## config.mk

```make
export PLATFORM = ihp-sg13g2
export DESIGN_NAME = fetch_controller_flat
export DESIGN_NICKNAME = d
export VERILOG_FILES = /design/src/rtl/fetch_pkg.sv /design/src/rtl/fetch_controller_if.sv /design/src/rtl/pc_register.sv /design/src/rtl/fetch_controller.sv /design/src/flat_wrapper.sv
export SDC_FILE = /design/constraint.sdc
export NUM_CORES = 1
export LEC_CHECK = 0
export BUFFER_PORTS_ARGS = -buffer_cell sg13g2_buf_2
export CELL_PAD_IN_SITES_DETAIL_PLACEMENT = 0
export CELL_PAD_IN_SITES_GLOBAL_PLACEMENT = 1
export CORE_MARGIN = 35
export CORE_UTILIZATION = 30
export CTS_BUF_LIST = sg13g2_buf_8
export DETAILED_ROUTE_END_ITERATION = 10
export PLACE_DENSITY_LB_ADDON = 0.1
export REMOVE_ABC_BUFFERS = 1
export SKIP_CTS_REPAIR_TIMING = 1
export SLEW_MARGIN = 20
export SYNTH_ARGS = -nofsm -noshare
export SYNTH_HDL_FRONTEND = slang
export SYNTH_HIERARCHICAL = 1
export SYNTH_SLANG_ARGS = --single-unit
export TNS_END_PERCENT = 100
```

## constraint.sdc

```tcl
create_clock -name clk -period 3.7 [get_ports clk]
set_clock_uncertainty 0.2 [all_clocks]
set_input_delay 0.925 -clock clk [delete_from_list [all_inputs] [get_ports clk]]
set_output_delay 0.925 -clock clk [all_outputs]
set_load 0.1 [all_outputs]
```

## src/rtl/fetch_pkg.sv

```systemverilog
// Shared types and defaults for the instruction fetch controller.
// Holds the FSM state encoding, PC mux selects and the reset/increment defaults.
package fetch_pkg;

    typedef enum logic [1:0] {
        ST_IDLE  = 2'd0,
        ST_FETCH = 2'd1,
        ST_VALID = 2'd2
    } fetch_state_e;

    typedef enum logic [1:0] {
        PC_HOLD     = 2'd0,
        PC_SEQ      = 2'd1,
        PC_REDIRECT = 2'd2
    } pc_sel_e;

    localparam logic [31:0] DEFAULT_RESET_PC = 32'h0000_0000;
    localparam logic [31:0] DEFAULT_PC_INC   = 32'd4;

    // Redirect targets are always word aligned once they reach the PC.
    function automatic logic [31:0] align_target(input logic [31:0] target);
        return {target[31:2], 2'b00};
    endfunction

endpackage

```

## src/rtl/fetch_controller_if.sv

```systemverilog
// Bundle of the fetch controller's hazard, redirect, memory and decode-side signals.
// The controller uses the master modport; the surrounding pipeline/memory uses slave.
interface fetch_controller_if;

    logic        stall;
    logic        branch_taken;
    logic [31:0] branch_target;
    logic        jump;
    logic [31:0] jump_target;
    logic        mem_req;
    logic [31:0] mem_addr;
    logic        mem_ack;
    logic [31:0] mem_data;
    logic [31:0] instruction;
    logic [31:0] pc_plus4;
    logic        instr_valid;

    modport master (
        input  stall, branch_taken, branch_target, jump, jump_target, mem_ack, mem_data,
        output mem_req, mem_addr, instruction, pc_plus4, instr_valid
    );

    modport slave (
        output stall, branch_taken, branch_target, jump, jump_target, mem_ack, mem_data,
        input  mem_req, mem_addr, instruction, pc_plus4, instr_valid
    );

endinterface

```

## src/rtl/pc_register.sv

```systemverilog
// Program counter with its next-PC mux: hold, sequential increment or aligned redirect.
// Arithmetic wraps modulo 2^32.
module pc_register
    import fetch_pkg::*;
#(
    parameter logic [31:0] RESET_PC = DEFAULT_RESET_PC,
    parameter logic [31:0] PC_INC   = DEFAULT_PC_INC
) (
    input  logic        clk,
    input  logic        rst,
    input  pc_sel_e     sel_i,
    input  logic [31:0] target_i,
    output logic [31:0] pc_o
);

    logic [31:0] pc_q;
    logic [31:0] pc_d;

    always_comb begin
        // NOTE: default assignment first so every path drives pc_d and no latch is inferred.
        pc_d = pc_q;
        case (sel_i)
            PC_SEQ:      pc_d = pc_q + PC_INC;
            PC_REDIRECT: pc_d = align_target(target_i);
            default:     pc_d = pc_q;
        endcase
    end

    // NOTE: state updates use non-blocking assignments so all registers see pre-edge values.
    always_ff @(posedge clk or posedge rst) begin
        if (rst) begin
            pc_q <= RESET_PC;
        end else begin
            pc_q <= pc_d;
        end
    end

    assign pc_o = pc_q;

endmodule

```

## src/rtl/fetch_controller.sv

```systemverilog
// Instruction fetch FSM (IDLE/FETCH/VALID) with registered decode outputs and a
// pending-redirect register for redirects that arrive while a request is outstanding.
module fetch_controller
    import fetch_pkg::*;
#(
    parameter logic [31:0] RESET_PC = DEFAULT_RESET_PC,
    parameter logic [31:0] PC_INC   = DEFAULT_PC_INC
) (
    input  logic               clk,
    input  logic               rst,
    fetch_controller_if.master fc_if
);

    fetch_state_e state_q;
    logic         mem_req_q;
    logic         instr_valid_q;
    logic [31:0]  instruction_q;
    logic [31:0]  pc_plus4_q;
    logic         pend_valid_q;
    logic [31:0]  pend_target_q;

    logic [31:0]  pc;
    pc_sel_e      pc_sel;
    logic [31:0]  pc_target;

    logic         redirect_req;
    logic [31:0]  redirect_tgt;
    logic         pend_any;
    logic [31:0]  pend_tgt;

    assign redirect_req = fc_if.jump | fc_if.branch_taken;
    assign redirect_tgt = fc_if.jump ? fc_if.jump_target : fc_if.branch_target;

    // A redirect arriving in the same cycle as the ack supersedes any older pending one.
    assign pend_any = redirect_req | pend_valid_q;
    assign pend_tgt = redirect_req ? redirect_tgt : pend_target_q;

    always_comb begin
        pc_sel    = PC_HOLD;
        pc_target = redirect_tgt;
        case (state_q)
            ST_FETCH: begin
                if (fc_if.mem_ack && pend_any) begin
                    pc_sel    = PC_REDIRECT;
                    pc_target = pend_tgt;
                end
            end
            ST_VALID: begin
                if (redirect_req) begin
                    pc_sel = PC_REDIRECT;
                end else if (!fc_if.stall) begin
                    pc_sel = PC_SEQ;
                end
            end
            default: pc_sel = PC_HOLD;
        endcase
    end

    pc_register #(
        .RESET_PC (RESET_PC),
        .PC_INC   (PC_INC)
    ) u_pc_register (
        .clk      (clk),
        .rst      (rst),
        .sel_i    (pc_sel),
        .target_i (pc_target),
        .pc_o     (pc)
    );

    always_ff @(posedge clk or posedge rst) begin
        if (rst) begin
            state_q       <= ST_IDLE;
            mem_req_q     <= 1'b0;
            instr_valid_q <= 1'b0;
            instruction_q <= 32'h0;
            pc_plus4_q    <= 32'h0;
            pend_valid_q  <= 1'b0;
            pend_target_q <= 32'h0;
        end else begin
            case (state_q)
                ST_IDLE: begin
                    state_q   <= ST_FETCH;
                    mem_req_q <= 1'b1;
                    if (redirect_req) begin
                        pend_valid_q  <= 1'b1;
                        pend_target_q <= redirect_tgt;
                    end
                end
                ST_FETCH: begin
                    if (fc_if.mem_ack) begin
                        if (pend_any) begin
                            // Stale word is dropped; re-request at the redirect target.
                            pend_valid_q <= 1'b0;
                        end else begin
                            instruction_q <= fc_if.mem_data;
                            pc_plus4_q    <= pc + PC_INC;
                            instr_valid_q <= 1'b1;
                            mem_req_q     <= 1'b0;
                            state_q       <= ST_VALID;
                        end
                    end else if (redirect_req) begin
                        pend_valid_q  <= 1'b1;
                        pend_target_q <= redirect_tgt;
                    end
                end
                ST_VALID: begin
                    if (redirect_req || !fc_if.stall) begin
                        instr_valid_q <= 1'b0;
                        mem_req_q     <= 1'b1;
                        state_q       <= ST_FETCH;
                    end
                end
                default: begin
                    state_q       <= ST_IDLE;
                    mem_req_q     <= 1'b0;
                    instr_valid_q <= 1'b0;
                end
            endcase
        end
    end

    assign fc_if.mem_req     = mem_req_q;
    assign fc_if.mem_addr    = pc;
    assign fc_if.instruction = instruction_q;
    assign fc_if.pc_plus4    = pc_plus4_q;
    assign fc_if.instr_valid = instr_valid_q;

endmodule
```

## src/flat_wrapper.sv

```systemverilog
// flat-port wrapper written by rule: the top's interface ports become plain ports
module fetch_controller_flat import fetch_pkg::*;
#(
    parameter logic [31:0] RESET_PC = DEFAULT_RESET_PC,
    parameter logic [31:0] PC_INC   = DEFAULT_PC_INC
)
  (clk, rst, fc_if_stall, fc_if_branch_taken, fc_if_branch_target, fc_if_jump, fc_if_jump_target, fc_if_mem_ack, fc_if_mem_data, fc_if_mem_req, fc_if_mem_addr, fc_if_instruction, fc_if_pc_plus4, fc_if_instr_valid);
  fetch_controller_if fc_if_i ();
  input  logic clk;
  input  logic rst;
  input wire logic [$bits(fc_if_i.stall)-1:0] fc_if_stall;
  input wire logic [$bits(fc_if_i.branch_taken)-1:0] fc_if_branch_taken;
  input wire logic [$bits(fc_if_i.branch_target)-1:0] fc_if_branch_target;
  input wire logic [$bits(fc_if_i.jump)-1:0] fc_if_jump;
  input wire logic [$bits(fc_if_i.jump_target)-1:0] fc_if_jump_target;
  input wire logic [$bits(fc_if_i.mem_ack)-1:0] fc_if_mem_ack;
  input wire logic [$bits(fc_if_i.mem_data)-1:0] fc_if_mem_data;
  output wire logic [$bits(fc_if_i.mem_req)-1:0] fc_if_mem_req;
  output wire logic [$bits(fc_if_i.mem_addr)-1:0] fc_if_mem_addr;
  output wire logic [$bits(fc_if_i.instruction)-1:0] fc_if_instruction;
  output wire logic [$bits(fc_if_i.pc_plus4)-1:0] fc_if_pc_plus4;
  output wire logic [$bits(fc_if_i.instr_valid)-1:0] fc_if_instr_valid;
  assign fc_if_i.stall = fc_if_stall;
  assign fc_if_i.branch_taken = fc_if_branch_taken;
  assign fc_if_i.branch_target = fc_if_branch_target;
  assign fc_if_i.jump = fc_if_jump;
  assign fc_if_i.jump_target = fc_if_jump_target;
  assign fc_if_i.mem_ack = fc_if_mem_ack;
  assign fc_if_i.mem_data = fc_if_mem_data;
  assign fc_if_mem_req = fc_if_i.mem_req;
  assign fc_if_mem_addr = fc_if_i.mem_addr;
  assign fc_if_instruction = fc_if_i.instruction;
  assign fc_if_pc_plus4 = fc_if_i.pc_plus4;
  assign fc_if_instr_valid = fc_if_i.instr_valid;
  fetch_controller #(.RESET_PC(RESET_PC), .PC_INC(PC_INC)) u_core (.clk(clk), .rst(rst), .fc_if(fc_if_i));
endmodule
```

==> run summary, run 1 <==
### Status
- finished with violations — run status
- fanout limit — violations in the final reports

### Layout
- 0 — diodes inserted
- buf_2 (197), mux2_1 (142), dfrbpq_1 (128), buf_1 (96), buf_8 (49) — commonest cells after routing, fill and taps aside
- 1,114 — Nets
- buf_2 — most common cell after layout, fill and taps aside
- 16,300 um2 — cell area after layout
- 22.6% — area grow syn2layout
- 2,809 — number of fill cells in the layout
- 0.373 — final core utilization
- 0.257 — share of layout cells above drive strength 1

### Timing
- 0 — final number of max-transition violations
- 0 — final hold viol count
- 452 ps — transition at the pin with the smallest max-transition slack
- 361 MHz — Max Fclk
- 0.750 — Final period util
- 926 ps — worst path setup slack after routing
- 0 — Final setup violation count
- 0.820 — max-slew headroom at the worst pin
- 2770 ps — final critical path time including I/O delays and setup
- 1 — max-fanout violation count
- no — setup repair after global routing missed its margin

### Critical path
- nand3b_1 — Crit-path slowest cell
- 1480 ps — internal reg-to-reg setup slack
- 2750 ps — data arrival time of the critical path
- buf_2 -> or3_1 -> nand2b_1 -> o21ai_1 -> nand3b_1 -> or3_1 -> buf_1 -> nor3_1 -> xnor2_1 -> a21oi_1 — series of cell instances along the critical path
- 2 — Crit path buffers/inverters
- in2reg — Setup Crit Path Kind
- 3670 ps — Required @ worst endpoint
- flip-flop — critical path endpoint category
- u_core/state_q[1]$_DFFE_PP0P_ — launch instance of the worst register-to-register path
- fc_if_jump — launching instance or port of the critical path
- 10 — Worst path depth
- u_core/u_pc_register/pc_o[31]$_DFFE_PP0P_ — Critical R2R Capture
- simple AND/OR/NAND/NOR gates — cell family with the largest share of critical-path delay
- 330 ps — Slowest Stage Delay on Critical Path
- primary input — category of the worst setup path launch point
- 9 — Worst Reg2Reg Path Length in Cells
- u_core/u_pc_register/pc_o[31]$_DFFE_PP0P_ — end point of the critical path
- or3_1 — Top cell by count, worst path
- 8 — peak fanout along the critical path

### Flow run
- 0 — max-capacitance violation count

### Placed design
- 193 — port bufs
- 15,200 um2 — placed cell area
- 0.564 — final weighted congestion in routability-driven placement
- 29,700 um — detailed placer's ending HPWL
- 608 ps — worst setup slack before clock tree synthesis

### Route
- 0 — number of remaining DRC errors
- 6.37 — via count normalized by instance count
- 0 — residual antenna-violating net count after detailed routing
- 36.0 um — routed length per instance
- 4 — first-pass iteration count of the detailed router
- 36,400 um — final wirelength
- 339 — number of design-rule violations left by the first detailed-router iteration
- 6,429 — via count of the routed design

### Clock tree
- buf_8 — root buffer cell
- done — CTS tree
- 49 — total CTS buffers
- 5 — H-tree depth reported by CTS
- 20 ps — Clk pin slew, worst setup/hold paths
- 128 — number of clock sinks seen by CTS
- 300 ps — clock latency reported for the late side of the worst-skew pair
- 3 — buffer levels on the longest clock path

### Power
- 2.18 mW — Switch Pwr
- 1810 nW — total leakage power
- 0.241 — fraction of power consumed by the clock network
- 0.337 — logic gate share of total power
- 0.365 — fraction of power spent switching nets
- 3.80 mW — internal power
- 0.422 — sequential cell fraction of total power
- 366 nW/um2 — total power divided by cell area
- 0.00649 V — worst vdd rail ir drop

### Floorplanning
- 200 — number of top-level design ports
- 43,800 um2 — floorplan core area
- 281 um — die boundary height
- 0 — num tapcells
- 0.304 — starting density of the core
- 78,800 um2 — overall die area
- 55 — Std-Cell Rows
- 281 um — Chip Width

### GRT
- 6,895 — number of global-route vias before repair
- 0 — grt ovf
- 52,700 um — wire length of the first global-routing pass
- 17 — pin count of the biggest net entering global routing
- 0 — initial antenna violation count
- 0.0603 — total routing usage reported by global routing

### Worst hold path
- reg2reg — Min-Delay Path Class
- 2 — number of cells on the worst hold path

### Synth
- 5 — count of synthesis-stage warnings from yosys
- 18.4 um2 — Syn Area/Cell
- 13,300 um2 — post-synthesis instance area
- 725 — number of instances in the synthesized netlist

-- worst min-delay path: stages (launching register included) --
cell and delay (ps):
dfrbpq_1 170, nand2_1 40, o21ai_1 40
-- power by group through the flow --
| stage | registers [mW] | logic, mW | clock network, mW |
|---|---|---|---|
| after floorplan | 3.62 | 0.420 | 0 |
| after global placement | 2.53 | 2.05 | 0 |
| after detailed placement | 2.54 | 2.04 | 0 |
| after CTS | 2.53 | 2.05 | 1.46 |
| after global routing | 2.57 | 2.13 | 1.54 |
| final | 2.52 | 2.02 | 1.44 |
-- worst min path at each step --
stage,from,to
final,u_core/fc_if.pc_plus4[7]$_DFFE_PP0P_,u_core/fc_if.pc_plus4[7]$_DFFE_PP0P_
after global routing,u_core/fc_if.pc_plus4[13]$_DFFE_PP0P_,u_core/fc_if.pc_plus4[13]$_DFFE_PP0P_
after CTS,u_core/fc_if.pc_plus4[5]$_DFFE_PP0P_,u_core/fc_if.pc_plus4[5]$_DFFE_PP0P_
after detailed placement,u_core/fc_if.pc_plus4[8]$_DFFE_PP0P_,u_core/fc_if.pc_plus4[8]$_DFFE_PP0P_
after global placement,u_core/fc_if.pc_plus4[16]$_DFFE_PP0P_,u_core/fc_if.pc_plus4[16]$_DFFE_PP0P_
after floorplan,u_core/pend_target_q[10]$_DFFE_PP0P_,u_core/pend_target_q[10]$_DFFE_PP0P_
-- per-layer routing --
layer | global-route usage | routed length (um)
Metal5 | 0 | 0
Metal2 | 0.134 | 17500
Metal4 | 0.0000548 | 590
Metal3 | 0.109 | 18300
-- metrics by stage --
step | setup TNS (ps) | instances | hold WS, ps | total power [mW]
2_1_floorplan | -6680 | 667 | 99.1 | 4.04
3_5_place_dp | 0 | 961 | 80.5 | 4.59
5_1_grt | 0 | 1010 | 95.4 | 6.24
6_report | 0 | 1010 | 81.4 | 5.98
4_1_cts | 0 | 1010 | 87.8 | 6.05
3_3_place_gp | 0 | 961 | 75.0 | 4.58
-- registers in the layout (all words and copies together) (netlist names) --
register,count
u_core/fc_if.instr_valid,1
u_core/fc_if.instruction,32
u_core/fc_if.pc_plus4,32
u_core/pend_target_q,30
u_core/pend_valid_q,1
u_core/state_q,2
u_core/u_pc_register/pc_o,30
-- final cells by class --
cell class	count	area, um2	share of cell area
clock buffer	49	1160	0.0707
inverter	37	201	0.0123
multi-input combinational	500	6200	0.379
sequential	128	6270	0.384
tie	2	14.5	0.000888
timing repair buffer	294	2500	0.153
(Power assumes the default switching activity.)
==> inputs of run 2 (changes only) <==
==> constraint.sdc (replaced) <==
create_clock -name clk -period 2.5 [get_ports clk]
set_clock_uncertainty 0.2 [all_clocks]
set_input_delay 0.625 -clock clk [delete_from_list [all_inputs] [get_ports clk]]
set_output_delay 0.625 -clock clk [all_outputs]
set_load 0.1 [all_outputs]
==> run 2 against run 1 <==
- the flow still finishes with violations (fanout limit)
- cell count grew 2.3%
- design area increased by 1.8%
- sequential power is 49% higher
- highest routed layer is now Metal5
- core utilization rose by 0.68 points
==> run summary, run 2 (synthesis results as in run 1) <==
### Status
- finished with violations — run status
- fanout limit — violations in the final reports

### Clock tree
- 20 ps — Clk pin slew, worst setup/hold paths, about the same
- 5 — H-tree depth reported by CTS, unchanged
- 128 — number of clock sinks seen by CTS, unchanged
- done — CTS tree
- 3 — buffer levels on the longest clock path, unchanged
- buf_8 — root buffer cell
- 49 — total CTS buffers, unchanged
- 300 ps — clock latency reported for the late side of the worst-skew pair, about the same

### GRT
- Metal2 — most used routing layer in global routing
- 17 — pin count of the biggest net entering global routing, unchanged
- 0.141 — global routing usage on Metal2, +0.00712
- 0.108 — Metal3 track utilization from global routing, -0.00131
- 0.0615 — total routing usage reported by global routing, +0.00120
- 0 — initial antenna violation count, unchanged
- 53,800 um — wire length of the first global-routing pass, +2.2%
- 0 — grt ovf, unchanged
- 6,972 — number of global-route vias before repair, +1.1%
- 0 — Metal4 Resource Use GR, -0.0000548

### Timing
- 0 — final hold viol count, unchanged
- 0 — Final setup violation count, unchanged
- 0 ps — setup tns final, unchanged
- 0 — final number of max-transition violations, unchanged
- 0.819 — max-slew headroom at the worst pin, about the same
- 1 — max-fanout violation count, unchanged
- 2130 ps — final critical path time including I/O delays and setup
- 453 ps — transition at the pin with the smallest max-transition slack, +1.39 ps
- no — setup repair after global routing missed its margin
- 0.852 — Final period util
- 469 MHz — Max Fclk

### Power
- 1790 nW — total leakage power, -0.86%
- 0.423 — sequential cell fraction of total power, about the same
- 0.364 — fraction of power spent switching nets, -0.000702
- 3.23 mW — Switch Pwr, +48%
- 5.64 mW — internal power, +48%
- 0.338 — logic gate share of total power, about the same
- 0.0102 V — worst vdd rail ir drop, +57%
- 533 nW/um2 — total power divided by cell area, +46%
- 0.239 — fraction of power consumed by the clock network, -0.002

### Critical path
- nor3_2 — Crit-path slowest cell
- u_core/u_pc_register/pc_o[22]$_DFFE_PP0P_ — Critical R2R Capture
- 2450 ps — Required @ worst endpoint, -1220 ps
- u_core/state_q[1]$_DFFE_PP0P_ — launch instance of the worst register-to-register path
- 10 — Worst Reg2Reg Path Length in Cells, +1
- 7 — peak fanout along the critical path, -1
- simple AND/OR/NAND/NOR gates — cell family with the largest share of critical-path delay
- buf_2 -> or3_1 -> nand2b_1 -> o21ai_1 -> buf_8 -> nand3b_1 -> buf_1 -> nor3_2 -> and2_1 -> nand3_1 -> a221oi_1 — series of cell instances along the critical path
- flip-flop — critical path endpoint category
- 240 ps — Slowest Stage Delay on Critical Path, -90 ps
- 3 — Crit path buffers/inverters, +1
- 2090 ps — data arrival time of the critical path, -660 ps
- in2reg — Setup Crit Path Kind
- 570 ps — internal reg-to-reg setup slack, -910 ps
- primary input — category of the worst setup path launch point

### Floorplanning
- 200 — number of top-level design ports, unchanged
- 281 um — Chip Width, unchanged
- 78,800 um2 — overall die area, unchanged
- 43,800 um2 — floorplan core area, unchanged
- 55 — Std-Cell Rows, unchanged
- 0 — num tapcells, unchanged
- 0.304 — starting density of the core, unchanged
- 281 um — die boundary height, unchanged

### Layout
- 0 — diodes inserted, unchanged
- 1,137 — Nets, +2.1%
- 0.268 — share of layout cells above drive strength 1, +0.0107
- 24.8% — area grow syn2layout
- buf_2 — most common cell after layout, fill and taps aside
- 0.380 — final core utilization, +0.00675
- 2,822 — number of fill cells in the layout, +0.46%
- buf_2 (206), mux2_1 (142), dfrbpq_1 (128), buf_1 (102), buf_8 (55) — commonest cells after routing, fill and taps aside

### Route
- 37,200 um — final wirelength, +2.2%
- 0 — residual antenna-violating net count after detailed routing, unchanged
- 36.0 um — routed length per instance, -0.11%
- 6.25 — via count normalized by instance count, -1.8%
- 359 um — Metal4 wire len, -39%
- 4 — first-pass iteration count of the detailed router, unchanged
- 0 — number of remaining DRC errors, unchanged
- 266 — number of design-rule violations left by the first detailed-router iteration, -22%
- 18,500 um — wire length the detailed router placed on Metal2, +5.9%
- 18,300 um — Metal3 layer wire length in the routed design, -0.13%
- 6,460 — via count of the routed design, +0.48%

### Worst hold path
- reg2reg — Min-Delay Path Class
- u_core/fc_if.pc_plus4[6]$_DFFE_PP0P_ — Min-Delay Endpoint
- u_core/fc_if.pc_plus4[6]$_DFFE_PP0P_ — HP Start
- 2 — number of cells on the worst hold path, unchanged

### Flow run
- 0 — max-capacitance violation count, unchanged

### Placed design
- 0.567 — final weighted congestion in routability-driven placement, +0.39%
- 193 — port bufs, unchanged
- 30,600 um — detailed placer's ending HPWL, +3.1%

[run 2: cell types whose count changed in the layout (fill, tap and decap cells not counted)]
| cell | delta |
|---|---|
| buf_4 | +2 |
| buf_8 | +6 |
| buf_1 | +6 |
| buf_2 | +9 |
[run 2: through the flow]
step           std cells  total power [mW]  instance area, um2  hold WS, ps  setup slack [ps]
2_1_floorplan        667              5.98               12700         99.1             -1170
3_3_place_gp         981              6.79               15500         73.6               102
3_5_place_dp         984              6.82               15500         77.0              52.9
4_1_cts             1033              8.97               16600         84.4               376
5_1_grt             1033              9.24               16600         99.4               233
6_report            1033              8.87               16600         77.9               369
[run 2: power groups by stage]
stage               clock [mW]  combinational, mW  sequential [mW]
global route              2.26               3.17             3.81
global placement             0               3.03             3.76
CTS                       2.16               3.04             3.76
finish                    2.12               3.00             3.75
detailed placement           0               3.03             3.78
floorplan                    0              0.622             5.35
[run 2: tightest hold or removal path, delay by kind of cell (launching register included)]
family,cells,cell delay (ps)
and+or+nand+nor,1,30
DFF,1,170
AOI/OAI and AO/OA,1,40
[run 2: area by class of cell]
type                            instances  area [um2]  area share
Inverter                               37         201      0.0121
Multi-Input combinational cell        500        6200       0.373
Timing Repair Buffer                  317        2790       0.168
Tie cell                                2        14.5    0.000873
Sequential cell                       128        6270       0.377
Clock buffer                           49        1160      0.0695
[run 2: worst max-delay path by stage]
stage / cells after the start / start / to / slack, ps
3_3_place_gp: 11 / fc_if_jump / u_core/u_pc_register/pc_o[29]$_DFFE_PP0P_ / 100
3_5_place_dp: 11 / fc_if_jump / u_core/u_pc_register/pc_o[28]$_DFFE_PP0P_ / 50
6_report: 11 / fc_if_jump / u_core/u_pc_register/pc_o[22]$_DFFE_PP0P_ / 370
2_1_floorplan: 4 / u_core/state_q[0]$_DFFE_PP0P_ / u_core/fc_if.pc_plus4[18]$_DFFE_PP0P_ / -1170
5_1_grt: 11 / fc_if_jump / u_core/fc_if.pc_plus4[24]$_DFFE_PP0P_ / 230
4_1_cts: 11 / fc_if_jump / u_core/u_pc_register/pc_o[28]$_DFFE_PP0P_ / 380
[run 2: metal layers]
layer | part of all wire | up-vias
Metal4 | 0.0097 | 2
Metal1 | - | 3316
Metal3 | 0.49 | 97
Metal5 | 0.00019 | -
Metal2 | 0.50 | 3045
==> inputs of run 3 (changes only) <==
--- a/config.mk
+++ b/config.mk
@@ -5,6 +5,7 @@
 export SDC_FILE = /design/constraint.sdc
 export NUM_CORES = 1
 export LEC_CHECK = 0
+export ABC_AREA = 1
 export BUFFER_PORTS_ARGS = -buffer_cell sg13g2_buf_2
 export CELL_PAD_IN_SITES_DETAIL_PLACEMENT = 0
 export CELL_PAD_IN_SITES_GLOBAL_PLACEMENT = 1
==> run 3 against run 2 <==
- highest routed layer unchanged
- the flow finishes with violations (fanout limit, setup timing)
- design area decreased by 4.7%
- critical endpoint is now u_core/u_pc_register/pc_o[31]$_DFFE_PP0P_
- flip-flop and latch count unchanged
- combinational power increased by 1%
- synthesized cell count increased by 3.6%
- non-clock buffer count increased by 3
==> run summary, run 3 <==
### Status
- finished with violations — run status
- fanout limit, setup timing — violations in the final reports

### Floorplanning
- 74,100 um2 — overall die area, -6.0%
- 0.309 — starting density of the core, +0.00459
- 0 — num tapcells, unchanged
- 39,700 um2 — floorplan core area, -9.3%
- 200 — number of top-level design ports, unchanged
- 272 um — Chip Width, -3.1%
- 272 um — die boundary height, -3.1%
- 52 — Std-Cell Rows, -5.5%

### Critical path
- 2550 ps — data arrival time of the critical path, +460 ps
- 190 ps — Slowest Stage Delay on Critical Path, -50 ps
- dfrbpq_2 — Crit-path slowest cell
- reg2reg — Setup Crit Path Kind
- flip-flop — critical path endpoint category
- simple AND/OR/NAND/NOR gates — cell family with the largest share of critical-path delay
- 2470 ps — Required @ worst endpoint, +20 ps
- nand2_2 -> nor3_2 -> nand4_1 -> nor3_2 -> nand4_1 -> nor3_2 -> nand4_1 -> nor3_2 -> nand4_1 -> buf_2 -> nor3_2 -> nand3_1 -> nor3_2 -> nand2_2 -> nand2_2 -> nand3_1 -> nand2_1 — series of cell instances along the critical path
- nor3_2 — Top cell by count, worst path
- flip-flop — category of the worst setup path launch point
- 1 — Crit path buffers/inverters, -2
- 4 — peak fanout along the critical path, -3

### Timing
- 0 — final number of max-transition violations, unchanged
- 1 — max-fanout violation count, unchanged
- 388 MHz — Max Fclk, -17%
- 3 — Final setup violation count, +3
- -157 ps — setup tns final, -157 ps
- -74.0 ps — worst path setup slack after routing, -443 ps
- 1.03 — Final period util, +0.177
- yes — setup repair after global routing missed its margin
- 0.808 — max-slew headroom at the worst pin, -0.0116
- 2570 ps — final critical path time including I/O delays and setup, +443 ps
- 482 ps — transition at the pin with the smallest max-transition slack, +29.1 ps
- 0 — final hold viol count, unchanged

### Clock tree
- 300 ps — clock latency reported for the late side of the worst-skew pair, about the same
- buf_8 — root buffer cell
- 49 — total CTS buffers, unchanged
- 20 ps — Clk pin slew, worst setup/hold paths, about the same
- 5 — H-tree depth reported by CTS, unchanged
- 3 — buffer levels on the longest clock path, unchanged
- done — CTS tree
- 128 — number of clock sinks seen by CTS, unchanged

### Placed design
- -57.4 ps — worst setup slack before clock tree synthesis, -110 ps
- 193 — port bufs, unchanged
- 0.573 — final weighted congestion in routability-driven placement, +1.1%
- 27,500 um — detailed placer's ending HPWL, -10%
- 1,012 — total placed cells including tap cells, +2.8%

### Synth
- 12,300 um2 — post-synthesis instance area, -8.0%
- 5 — count of synthesis-stage warnings from yosys, unchanged
- 751 — number of instances in the synthesized netlist, +3.6%
- 16.3 um2 — Syn Area/Cell, -11%

### Power
- 0.342 — logic gate share of total power, +0.004
- 3.28 mW — Switch Pwr, +1.6%
- 561 nW/um2 — total power divided by cell area, +5.3%
- 0.237 — fraction of power consumed by the clock network, -0.002
- 0.368 — fraction of power spent switching nets, +0.00434
- 0.421 — sequential cell fraction of total power, -0.002
- 5.62 mW — internal power, -0.32%
- 8.90 mW — PnR Total Power, +0.36%
- 1580 nW — total leakage power, -12%
- 0.0121 V — worst vdd rail ir drop, +18%

### Worst hold path
- reg2reg — Min-Delay Path Class

### Route
- 4 — first-pass iteration count of the detailed router, unchanged
- 30.9 um — routed length per instance, -14%
- 6,344 — via count of the routed design, -1.8%
- 33,200 um — final wirelength, -11%
- 613 um — Metal4 wire len, +71%
- 16,100 um — wire length the detailed router placed on Metal2, -13%
- 0 — residual antenna-violating net count after detailed routing, unchanged
- 205 — number of design-rule violations left by the first detailed-router iteration, -23%
- 16,500 um — Metal3 layer wire length in the routed design, -9.9%
- 0 — number of remaining DRC errors, unchanged
- 5.90 — via count normalized by instance count, -5.6%

### Layout
- 6270 um2 — sequential standard cell area, about the same
- 5310 um2 — multi-input logic area, -14%
- 2,549 — number of fill cells in the layout, -9.7%
- buf_2 (212), dfrbpq_1 (126), buf_1 (102), o21ai_1 (102), nand2_1 (78) — commonest cells after routing, fill and taps aside
- buf_2 — most common cell after layout, fill and taps aside
- 29.3% — area grow syn2layout
- 0 — diodes inserted, unchanged
- 1,075 — Layout Cells excl Fill, +4.1%
- 0.267 — share of layout cells above drive strength 1, -0.00117
- 1,179 — Nets, +3.7%

### Flow run
- 0 — max-capacitance violation count, unchanged

### GRT
- 17 — pin count of the biggest net entering global routing, unchanged
- 0.0575 — total routing usage reported by global routing, -0.00405
- 0 — initial antenna violation count, unchanged
- 0 — grt ovf, unchanged
- 47,500 um — wire length of the first global-routing pass, -12%
- 6,597 — number of global-route vias before repair, -5.4%

==> run 3: cell count changes in the layout (fill, tap and decap cells not counted), moves of 13 or more <==
cell / previous run / this run
mux2_1: 142 / 64
o21ai_1: 44 / 102
a21oi_1: 26 / 60
nand2b_1: 5 / 36
nand2_1: 48 / 78
nor2_1: 35 / 65
nand4_1: 35 / 8
a22oi_1: 4 / 28
inv_1: 37 / 58
nor3_1: 24 / 6
nor4_1: 13 / 0
==> run 3: power by group through the flow <==
stage          combinational, mW  clock, mW  sequential, mW
2_1_floorplan              0.627          0            5.41
4_1_cts                     3.08       2.14            3.76
3_5_place_dp                3.07          0            3.78
6_report                    3.04       2.11            3.75
3_3_place_gp                3.07          0            3.76
5_1_grt                     3.21       2.24            3.81
==> run 3: stage by stage <==
stage | util | hold slack (ps) | cell area, um2
6_report | 0.399 | 82.9 | 15900
2_1_floorplan | - | 79.3 | 11900
4_1_cts | 0.396 | 88.7 | 15700
5_1_grt | 0.399 | 112 | 15900
3_3_place_gp | 0.367 | 80.5 | 14600
3_5_place_dp | 0.367 | 80.8 | 14600
==> run 3: layer usage <==
metal   up-vias  track usage  part of all wire
Metal1     3302            -                 -
Metal5        -            0           0.00021
Metal2     2948        0.130              0.48
Metal3       92        0.102              0.50
Metal4        2     0.000693             0.018
==> run 3: final cells by class <==
type	instances	area share
Sequential cell	128	0.396
Multi-Input combinational cell	516	0.334
Timing Repair Buffer	320	0.175
Clock buffer	49	0.0729
Inverter	60	0.0210
Tie cell	2	0.000915
==> run 3: worst paths after layout <==
path | start | endpoint | slack, ps | depth (start not counted)
setup / recovery | u_core/u_pc_register/pc_o[3]$_DFFE_PP0P_ | u_core/u_pc_register/pc_o[31]$_DFFE_PP0P_ | -70 | 17
hold / removal | u_core/fc_if.pc_plus4[4]$_DFFE_PP0P_ | u_core/fc_if.pc_plus4[4]$_DFFE_PP0P_ | 80 | 2
setup reg to reg | u_core/u_pc_register/pc_o[3]$_DFFE_PP0P_ | u_core/u_pc_register/pc_o[31]$_DFFE_PP0P_ | -70 | 17
hold reg to reg | u_core/fc_if.pc_plus4[4]$_DFFE_PP0P_ | u_core/fc_if.pc_plus4[4]$_DFFE_PP0P_ | 80 | 2
max in group asynchronous | rst | u_core/fc_if.instruction[9]$_DFFE_PP0P_ | 1050 | 4
min in group asynchronous | rst | u_core/u_pc_register/pc_o[27]$_DFFE_PP0P_ | 520 | 2
==> run 3: worst reg2reg max path, stage delays in order, from the launching register on <==
cell	delay (ps)
dfrbpq_2	190
nand2_2	70
nor3_2	90
nand4_1	190
nor3_2	170
nand4_1	190
nor3_2	160
nand4_1	180
nor3_2	140
nand4_1	110
buf_2	120
nor3_2	100
nand3_1	140
nor3_2	190
nand2_2	90
nand2_2	40
nand3_1	60
nand2_1	40
